--- src/rtl/pipelined_adder_n_if.sv ---
// Stream bundle for pipelined_adder_n: operand beat in, result beat out, each with valid/ready.
interface pipelined_adder_n_if #(
  parameter int unsigned WIDTH = 16
);
  logic             in_valid;
  logic             in_ready;
  logic [WIDTH-1:0] a;
  logic [WIDTH-1:0] b;
  logic             c_in;
  logic             sub;
  logic             out_valid;
  logic             out_ready;
  logic [WIDTH-1:0] sum;
  logic             c_out;
  logic             overflow;

  // Upstream producer / downstream consumer side
  modport master (
    output in_valid, a, b, c_in, sub, out_ready,
    input  in_ready, out_valid, sum, c_out, overflow
  );

  // Adder side
  modport slave (
    input  in_valid, a, b, c_in, sub, out_ready,
    output in_ready, out_valid, sum, c_out, overflow
  );
endinterface

--- src/rtl/pipelined_adder_n.sv ---
// Pipelined ripple-chunk adder/subtractor: one CW-bit chunk per rank, carry registered between
// ranks, operands skewed so each result leaves the last rank whole. Global stall on backpressure.
module pipelined_adder_n #(
  parameter int unsigned WIDTH  = 16,
  parameter int unsigned STAGES = 4
) (
  input logic               clk,
  input logic               rst,
  pipelined_adder_n_if.slave bus
);
  localparam int unsigned CW   = WIDTH / STAGES;
  localparam int unsigned LAST = STAGES - 1;

  // Rank state; the last rank doubles as the output register set
  logic [STAGES-1:0] vld;
  logic [STAGES-1:0] cy;
  logic [WIDTH-1:0]  acc [STAGES];
  logic [WIDTH-1:0]  pa  [STAGES];
  logic [WIDTH-1:0]  pb  [STAGES];
  logic              ovf;

  // Inputs seen by each rank (bus for rank 0, predecessor flops otherwise)
  logic [STAGES-1:0] src_v;
  logic [STAGES-1:0] src_c;
  logic [WIDTH-1:0]  src_a   [STAGES];
  logic [WIDTH-1:0]  src_b   [STAGES];
  logic [WIDTH-1:0]  src_acc [STAGES];

  logic stall;

  assign stall         = vld[LAST] & ~bus.out_ready;
  assign bus.in_ready  = ~stall;
  assign bus.out_valid = vld[LAST];
  assign bus.sum       = acc[LAST];
  assign bus.c_out     = cy[LAST];
  assign bus.overflow  = ovf;

  for (genvar r = 0; r < STAGES; r++) begin : g_rank
    logic [CW:0]      chunk;
    logic [WIDTH-1:0] acc_d;

    if (r == 0) begin : g_src_bus
      // Subtract folds into add: a + ~b + 1, with c_in ignored
      assign src_v[r]   = bus.in_valid;
      assign src_a[r]   = bus.a;
      assign src_b[r]   = bus.sub ? ~bus.b : bus.b;
      assign src_c[r]   = bus.sub | bus.c_in;
      assign src_acc[r] = '0;
    end else begin : g_src_rank
      assign src_v[r]   = vld[r-1];
      assign src_a[r]   = pa[r-1];
      assign src_b[r]   = pb[r-1];
      assign src_c[r]   = cy[r-1];
      assign src_acc[r] = acc[r-1];
    end

    assign chunk = {1'b0, src_a[r][r*CW +: CW]} + {1'b0, src_b[r][r*CW +: CW]}
                 + (CW+1)'(src_c[r]);

    // Splice this rank's chunk into the partially completed result
    always_comb begin
      acc_d               = src_acc[r];
      acc_d[r*CW +: CW]   = chunk[CW-1:0];
    end

    if (r == LAST) begin : g_last
      logic c_msb;
      assign c_msb = src_a[r][WIDTH-1] ^ src_b[r][WIDTH-1] ^ acc_d[WIDTH-1];

      // Result fields only load with a real beat so they hold across bubbles
      always_ff @(posedge clk or negedge rst) begin
        if (!rst) begin
          vld[r] <= 1'b0;
          acc[r] <= '0;
          pa[r]  <= '0;
          pb[r]  <= '0;
          cy[r]  <= 1'b0;
          ovf    <= 1'b0;
        end else if (!stall) begin
          vld[r] <= src_v[r];
          if (src_v[r]) begin
            acc[r] <= acc_d;
            pa[r]  <= src_a[r];
            pb[r]  <= src_b[r];
            cy[r]  <= chunk[CW];
            ovf    <= c_msb ^ chunk[CW];
          end
        end
      end
    end else begin : g_mid
      always_ff @(posedge clk or negedge rst) begin
        if (!rst) begin
          vld[r] <= 1'b0;
          acc[r] <= '0;
          pa[r]  <= '0;
          pb[r]  <= '0;
          cy[r]  <= 1'b0;
        end else if (!stall) begin
          vld[r] <= src_v[r];
          acc[r] <= acc_d;
          pa[r]  <= src_a[r];
          pb[r]  <= src_b[r];
          cy[r]  <= chunk[CW];
        end
      end
    end
  end
endmodule

--- src/flat_wrapper.sv ---
// flat-port wrapper written by rule: the top's interface ports become plain ports
module pipelined_adder_n_flat 
#(
  parameter int unsigned WIDTH  = 16,
  parameter int unsigned STAGES = 4
)
  (clk, rst, bus_in_valid, bus_a, bus_b, bus_c_in, bus_sub, bus_out_ready, bus_in_ready, bus_out_valid, bus_sum, bus_c_out, bus_overflow);
  pipelined_adder_n_if #(.WIDTH(WIDTH)) bus_i ();
  input logic clk;
  input logic rst;
  input wire logic [$bits(bus_i.in_valid)-1:0] bus_in_valid;
  input wire logic [$bits(bus_i.a)-1:0] bus_a;
  input wire logic [$bits(bus_i.b)-1:0] bus_b;
  input wire logic [$bits(bus_i.c_in)-1:0] bus_c_in;
  input wire logic [$bits(bus_i.sub)-1:0] bus_sub;
  input wire logic [$bits(bus_i.out_ready)-1:0] bus_out_ready;
  output wire logic [$bits(bus_i.in_ready)-1:0] bus_in_ready;
  output wire logic [$bits(bus_i.out_valid)-1:0] bus_out_valid;
  output wire logic [$bits(bus_i.sum)-1:0] bus_sum;
  output wire logic [$bits(bus_i.c_out)-1:0] bus_c_out;
  output wire logic [$bits(bus_i.overflow)-1:0] bus_overflow;
  assign bus_i.in_valid = bus_in_valid;
  assign bus_i.a = bus_a;
  assign bus_i.b = bus_b;
  assign bus_i.c_in = bus_c_in;
  assign bus_i.sub = bus_sub;
  assign bus_i.out_ready = bus_out_ready;
  assign bus_in_ready = bus_i.in_ready;
  assign bus_out_valid = bus_i.out_valid;
  assign bus_sum = bus_i.sum;
  assign bus_c_out = bus_i.c_out;
  assign bus_overflow = bus_i.overflow;
  pipelined_adder_n #(.WIDTH(WIDTH), .STAGES(STAGES)) u_core (.clk(clk), .rst(rst), .bus(bus_i));
endmodule
--- config.mk ---
export PLATFORM = ihp-sg13g2
export DESIGN_NAME = pipelined_adder_n_flat
export DESIGN_NICKNAME = d
export VERILOG_FILES = /design/src/rtl/pipelined_adder_n_if.sv /design/src/rtl/pipelined_adder_n.sv /design/src/flat_wrapper.sv
export SDC_FILE = /design/constraint.sdc
export NUM_CORES = 1
export LEC_CHECK = 0
export BUFFER_PORTS_ARGS = -buffer_cell sg13g2_buf_2
export CAP_MARGIN = 20
export CORE_ASPECT_RATIO = 0.6
export CORE_MARGIN = 22
export CORE_UTILIZATION = 44
export DETAILED_ROUTE_END_ITERATION = 8
export PLACE_DENSITY = 0.75
export SLEW_MARGIN = 20
export SYNTH_ARGS = -nofsm -noshare
export SYNTH_HDL_FRONTEND = slang
export SYNTH_SLANG_ARGS = --single-unit
--- constraint.sdc ---
create_clock -name clk -period 1.3 [get_ports clk]
set_input_delay 0.065 -clock clk [delete_from_list [all_inputs] [get_ports clk]]
set_output_delay 0.065 -clock clk [all_outputs]
set_load 0.1 [all_outputs]
======== After elaboration in Yosys (flattened, before gate mapping) ========
Cells that the tools add are included.
cells by class
  $add $sub $neg .......................... 8
  multiply operators ...................... 0
  div/mod/pow operators ................... 0
  order comparisons ....................... 0
  equal/unequal tests ..................... 0
  shift-type cells ........................ 0
  muxes and demuxes ....................... 1
  bitwise gates (word level) .............. 8
  reductions and logical operators ........ 1
operators with widths
  cell               count
  $add A4 B4 Y5      4
  $add A5 B1 Y5      4
  $mux W16           1
  $not A16 Y16       1
  $xor A1 B1 Y1      3
  $not A1 Y1         2
  $reduce_and A2 Y1  1
  $and A1 B1 Y1      1
  $or A1 B1 Y1       1
word-level totals
  bits in registers ....................... 145
  latch bits .............................. 0
  memory bits (writable) .................. 0
  ROM bits ................................ 0
  bits of input ports ..................... 38
  output and inout port bits .............. 20
  word-level logic and storage cells ...... 37
  memories ................................ 0

======== Longest topological paths before layout ========
  depth in word-level cells ............... 4
  gate-level depth with buffers ........... 7
  gate-level depth less buffers ........... 6

======== Least setup slack after synthesis ========
Ideal clock, no wire load.
  kind .................................... reg2reg
  start point ............................. register u_core.vld[3], in the netlist u_core.bus.out_valid
  end point ............................... register u_core.pa[30] (netlist bit)
  library setup time ...................... 144 ps
  data arrival time ....................... 1,242 ps
  data required time ...................... 1,156 ps
  path slack .............................. -87 ps
  cell stages (with the launch flop) ...... 5
  buffers on the path ..................... 1
  period minus slack after synthesis ...... 1,387 ps
  cell sequence ........................... dfrbpq_1 nor2b_2 inv_2 buf_1 o21ai_1
between the ends
  longest elaborated chain between the ends .. 1
RTL lines
  element                          RTL line                  source
  start, declared                  pipelined_adder_n.sv:15   logic [STAGES-1:0] vld;
  start signal, assigned by index  pipelined_adder_n.sv:80   vld[r] <= src_v[r];
  $and A1 B1 Y1                    pipelined_adder_n.sv:31   assign stall = vld[LAST] & ~bus.out_ready;
  end signal, assigned by index    pipelined_adder_n.sv:101  pa[r] <= src_a[r];
  end, declared                    pipelined_adder_n.sv:18   logic [WIDTH-1:0] pa [STAGES];
No other way between the ends.
A chain may end at the register's enable or synchronous reset.

======== Worst setup path in the final report ========
  start point ............................. register u_core.vld[3], in the netlist u_core.bus.out_valid
  end point ............................... output port bus_in_ready
between the ends
  longest elaborated chain between the ends .. 2
RTL lines
  element                      RTL line                 source
  $and A1 B1 Y1                pipelined_adder_n.sv:31
  $not A1 Y1 (no source line)  --
  end, declared                flat_wrapper.sv:17       output wire logic [$bits(bus_i.in_ready)-1:0] bus_in_ready;
No other way between the ends.

==> impl_metrics.yaml <==
outcome:
  status: "finished, violations left"
  violations: "max-fanout violations"
power_and_ir_drop:
  irDropWorstVdd_uv: 8000
  swShare_pct: 27.5
  power.share.clock_pct: 21.8
  power_frac_comb_pct: 28.3
  leakagePower_nw: 569
  p_seq_share_pct: 49.9
  intPower_mw: 9.25
  switching_power_mw: 3.51
  p_total_mw: 12.8
  power.density_nw_per_um2: 1280
clocking:
  clk_latency_ns: 0.30
  cts_buffer_depth: 2
  cts_inserted_buffers: 17
  post-cts-setup-buffers: 0
  cts_tree: "built"
  cts_root_buffer: "buf_8"
  postCtsResizedCells: 0
  htree_levels: 4
  path_clk_slew_ns: 0.03
  cts.sinks: 97
  hold_buffers: 26
final_layout:
  areaGrowthSynthToFinish_pct: 24.2
  n_antenna_cell: 0
  final_cell_mix: "97 x dfrbpq_1, 62 x mux2_1, 60 x buf_2"
  fin_cells: 514
  layout_commonest_cell: "dfrbpq_1"
  fin_util_pct: 56.1
  drive_gt1_share_pct: 16.0
  finalNetCount: 539
  design_area_um2: 9970
routing:
  wl_mm: 12.4
  drcViolationCount: 0
  vias: 2927
  viasPerCell: 5.69
  antenna_left: 0
  drtIter0Drc: 139
  wl_per_cell_um: 24.2
  first_pass_iters: 4
critical_path:
  setup.worst_path.end: "bus_in_ready"
  regToRegStartpoint: "u_core.pa[52]$_DFFE_PN0N_"
  crit_fanout: 8
  arrival_ns: 1.06
  path_class: "register to primary output"
  crit_path_start_kind: "register"
  worstPathRequired_ns: 1.24
  end_kind: "primary output"
  reg2reg_slack_ns: 0.22
  worstRegToRegCells: 6
  timing.rr.end: "u_core.acc[39]$_DFFE_PN0N_"
  worstSetupStartpoint: "u_core.bus.out_valid$_DFFE_PN0N_"
placed_design:
  preCtsSetupSlack_ns: 0.234
  place_congestion: 0.503
  portBuffers: 57
  placed_area_um2: 8720
  placed_cells: 456
  detailed_place_hpwl_mm: 9.57
global_routing:
  grt_pass1_vias: 3264
  antenna_found_initial: 0
  grt_pass1_wl_mm: 20.3
  grt_start_max_net_pins: 17
  overflow: 0
  globalRouteTotalUtil_pct: 5.49
timing:
  max_clock_freq_ghz: 0.892
  slew_headroom_pct: 90.9
  holdWs_ns: 0.0677
  tns_ns: 0
  worstMarginPinSlew_ns: 0.229
  min_period_ns: 1.12
  fin_skew_ns: 0.00501
  drv_slew: 0
  min_period_over_period_pct: 86.3
  timing.final.ws_setup_ns: 0.179
  rsz0062_at_grt: "no"
  hold_viol: 0
  setup_violations: 0
  drv_fanout: 1
floorplanning:
  die_x_um: 218
  dieArea_um2: 32500
  design.portCount: 58
  core_area_um2: 17800
  initial_core_util_pct: 45.1
  rows: 27
  die_h_um: 149
  n_tap_cell: 0
yosys:
  syn_area_per_cell_um2: 21.1
  synth_area_um2: 8030
  syn_inst: 380
  ys_seq_area_share_pct: 59.2
  synth.distinct_cells: 26
  syn_nets: 418
  synth_warnings: 1
  ys_seq_elements: 97
flow_run:
  maxCapViolCount: 0
min_path:
  hp-class: "input port to register"
[layer usage]
metal	vias to the layer above	global-route usage (%)	wire (µm)
Metal4	0	0	92
Metal1	1614	-	-
Metal3	22	9.25	5810
Metal2	1291	13.2	6550
Metal5	-	0	0
[critical path, stage by stage (launching register included)]
cell,delay (ns)
dfrbpq_1,0.18
nor2b_2,0.09
inv_2,0.11
buf_1,0.24
buf_16,0.15
[cells in the mapped netlist]
| master | count | area, µm² |
|---|---|---|
| dfrbpq_1 | 97 | 4750 |
| mux2_1 | 62 | 1120 |
| nand2_1 | 41 | 298 |
| o21ai_1 | 41 | 372 |
| xnor2_1 | 36 | 523 |
| buf_1 | 25 | 181 |
| a21oi_1 | 14 | 127 |
| xor2_1 | 9 | 131 |
| nor2_1 | 8 | 58.1 |
| or2_1 | 8 | 72.6 |
| inv_1 | 7 | 38.1 |
| buf_2 | 5 | 45.4 |
| a21o_1 | 4 | 50.8 |
| nor3_1 | 4 | 36.3 |
| a22oi_1 | 3 | 32.5 |
| nand3_1 | 3 | 27.2 |
| a221oi_1 | 2 | 29.0 |
| nand2b_1 | 2 | 18.1 |
| nor2b_1 | 2 | 18.1 |
| and3_1 | 1 | 12.7 |
| buf_8 | 1 | 23.6 |
| inv_2 | 1 | 7.26 |
| nand2_2 | 1 | 10.9 |
| nor2b_2 | 1 | 12.7 |
| nor4_1 | 1 | 10.9 |
| or4_1 | 1 | 14.5 |
[logic make-up (layout without fill, tap and decap cells)]
logic type / count (synthesis) / count (layout) / synth area share, %
compound gates: 64 / 64 / 7.62
xor+xnor: 45 / 45 / 8.14
buf+inv: 39 / 173 / 3.68
flops: 97 / 97 / 59.2
mux: 62 / 62 / 14.0
simple gates: 73 / 73 / 7.35
[flip-flops by register name (all words and copies together) (netlist names)]
register,cells
u_core.pb,24
u_core.acc,24
u_core.pa,24
u_core.bus.c_out,1
u_core.bus.overflow,1
u_core.bus.sum,16
u_core.src_v,3
u_core.bus.out_valid,1
u_core.cy,3
[power by group through the flow]
| stage | Combinational [mW] | Sequential, mW | Clock, mW |
|---|---|---|---|
| CTS | 3.66 | 6.39 | 2.82 |
| finish | 3.62 | 6.37 | 2.78 |
| global route | 3.92 | 6.49 | 2.93 |
| detailed placement | 3.59 | 6.42 | 0 |
| floorplan | 2.86 | 6.35 | 0 |
| global placement | 3.55 | 6.39 | 0 |
[area by class of cell]
cell class	count	area, µm²
clock buffers	17	749
clock inverters	15	81.6
fillers	907	7810
inverters	8	45.4
multi-input cells	244	2980
flip-flops and latches	97	4750
repair buffers	133	1360
[worst min path at each step]
stage,cells past startpoint,startpoint,slack (ns),end
finish,4,bus_out_ready,0.07,u_core.pa[30]$_DFFE_PN0N_
global route,4,bus_out_ready,0.07,u_core.pa[30]$_DFFE_PN0N_
CTS,4,bus_out_ready,0.06,u_core.pa[30]$_DFFE_PN0N_
detailed placement,3,bus_a[6],0.23,u_core.pa[54]$_DFFE_PN0N_
global placement,3,bus_a[6],0.23,u_core.pa[54]$_DFFE_PN0N_
floorplan,0,rst,0.16,u_core.acc[16]$_DFFE_PN0N_
Note: power is estimated with default switching activity, not from simulation.
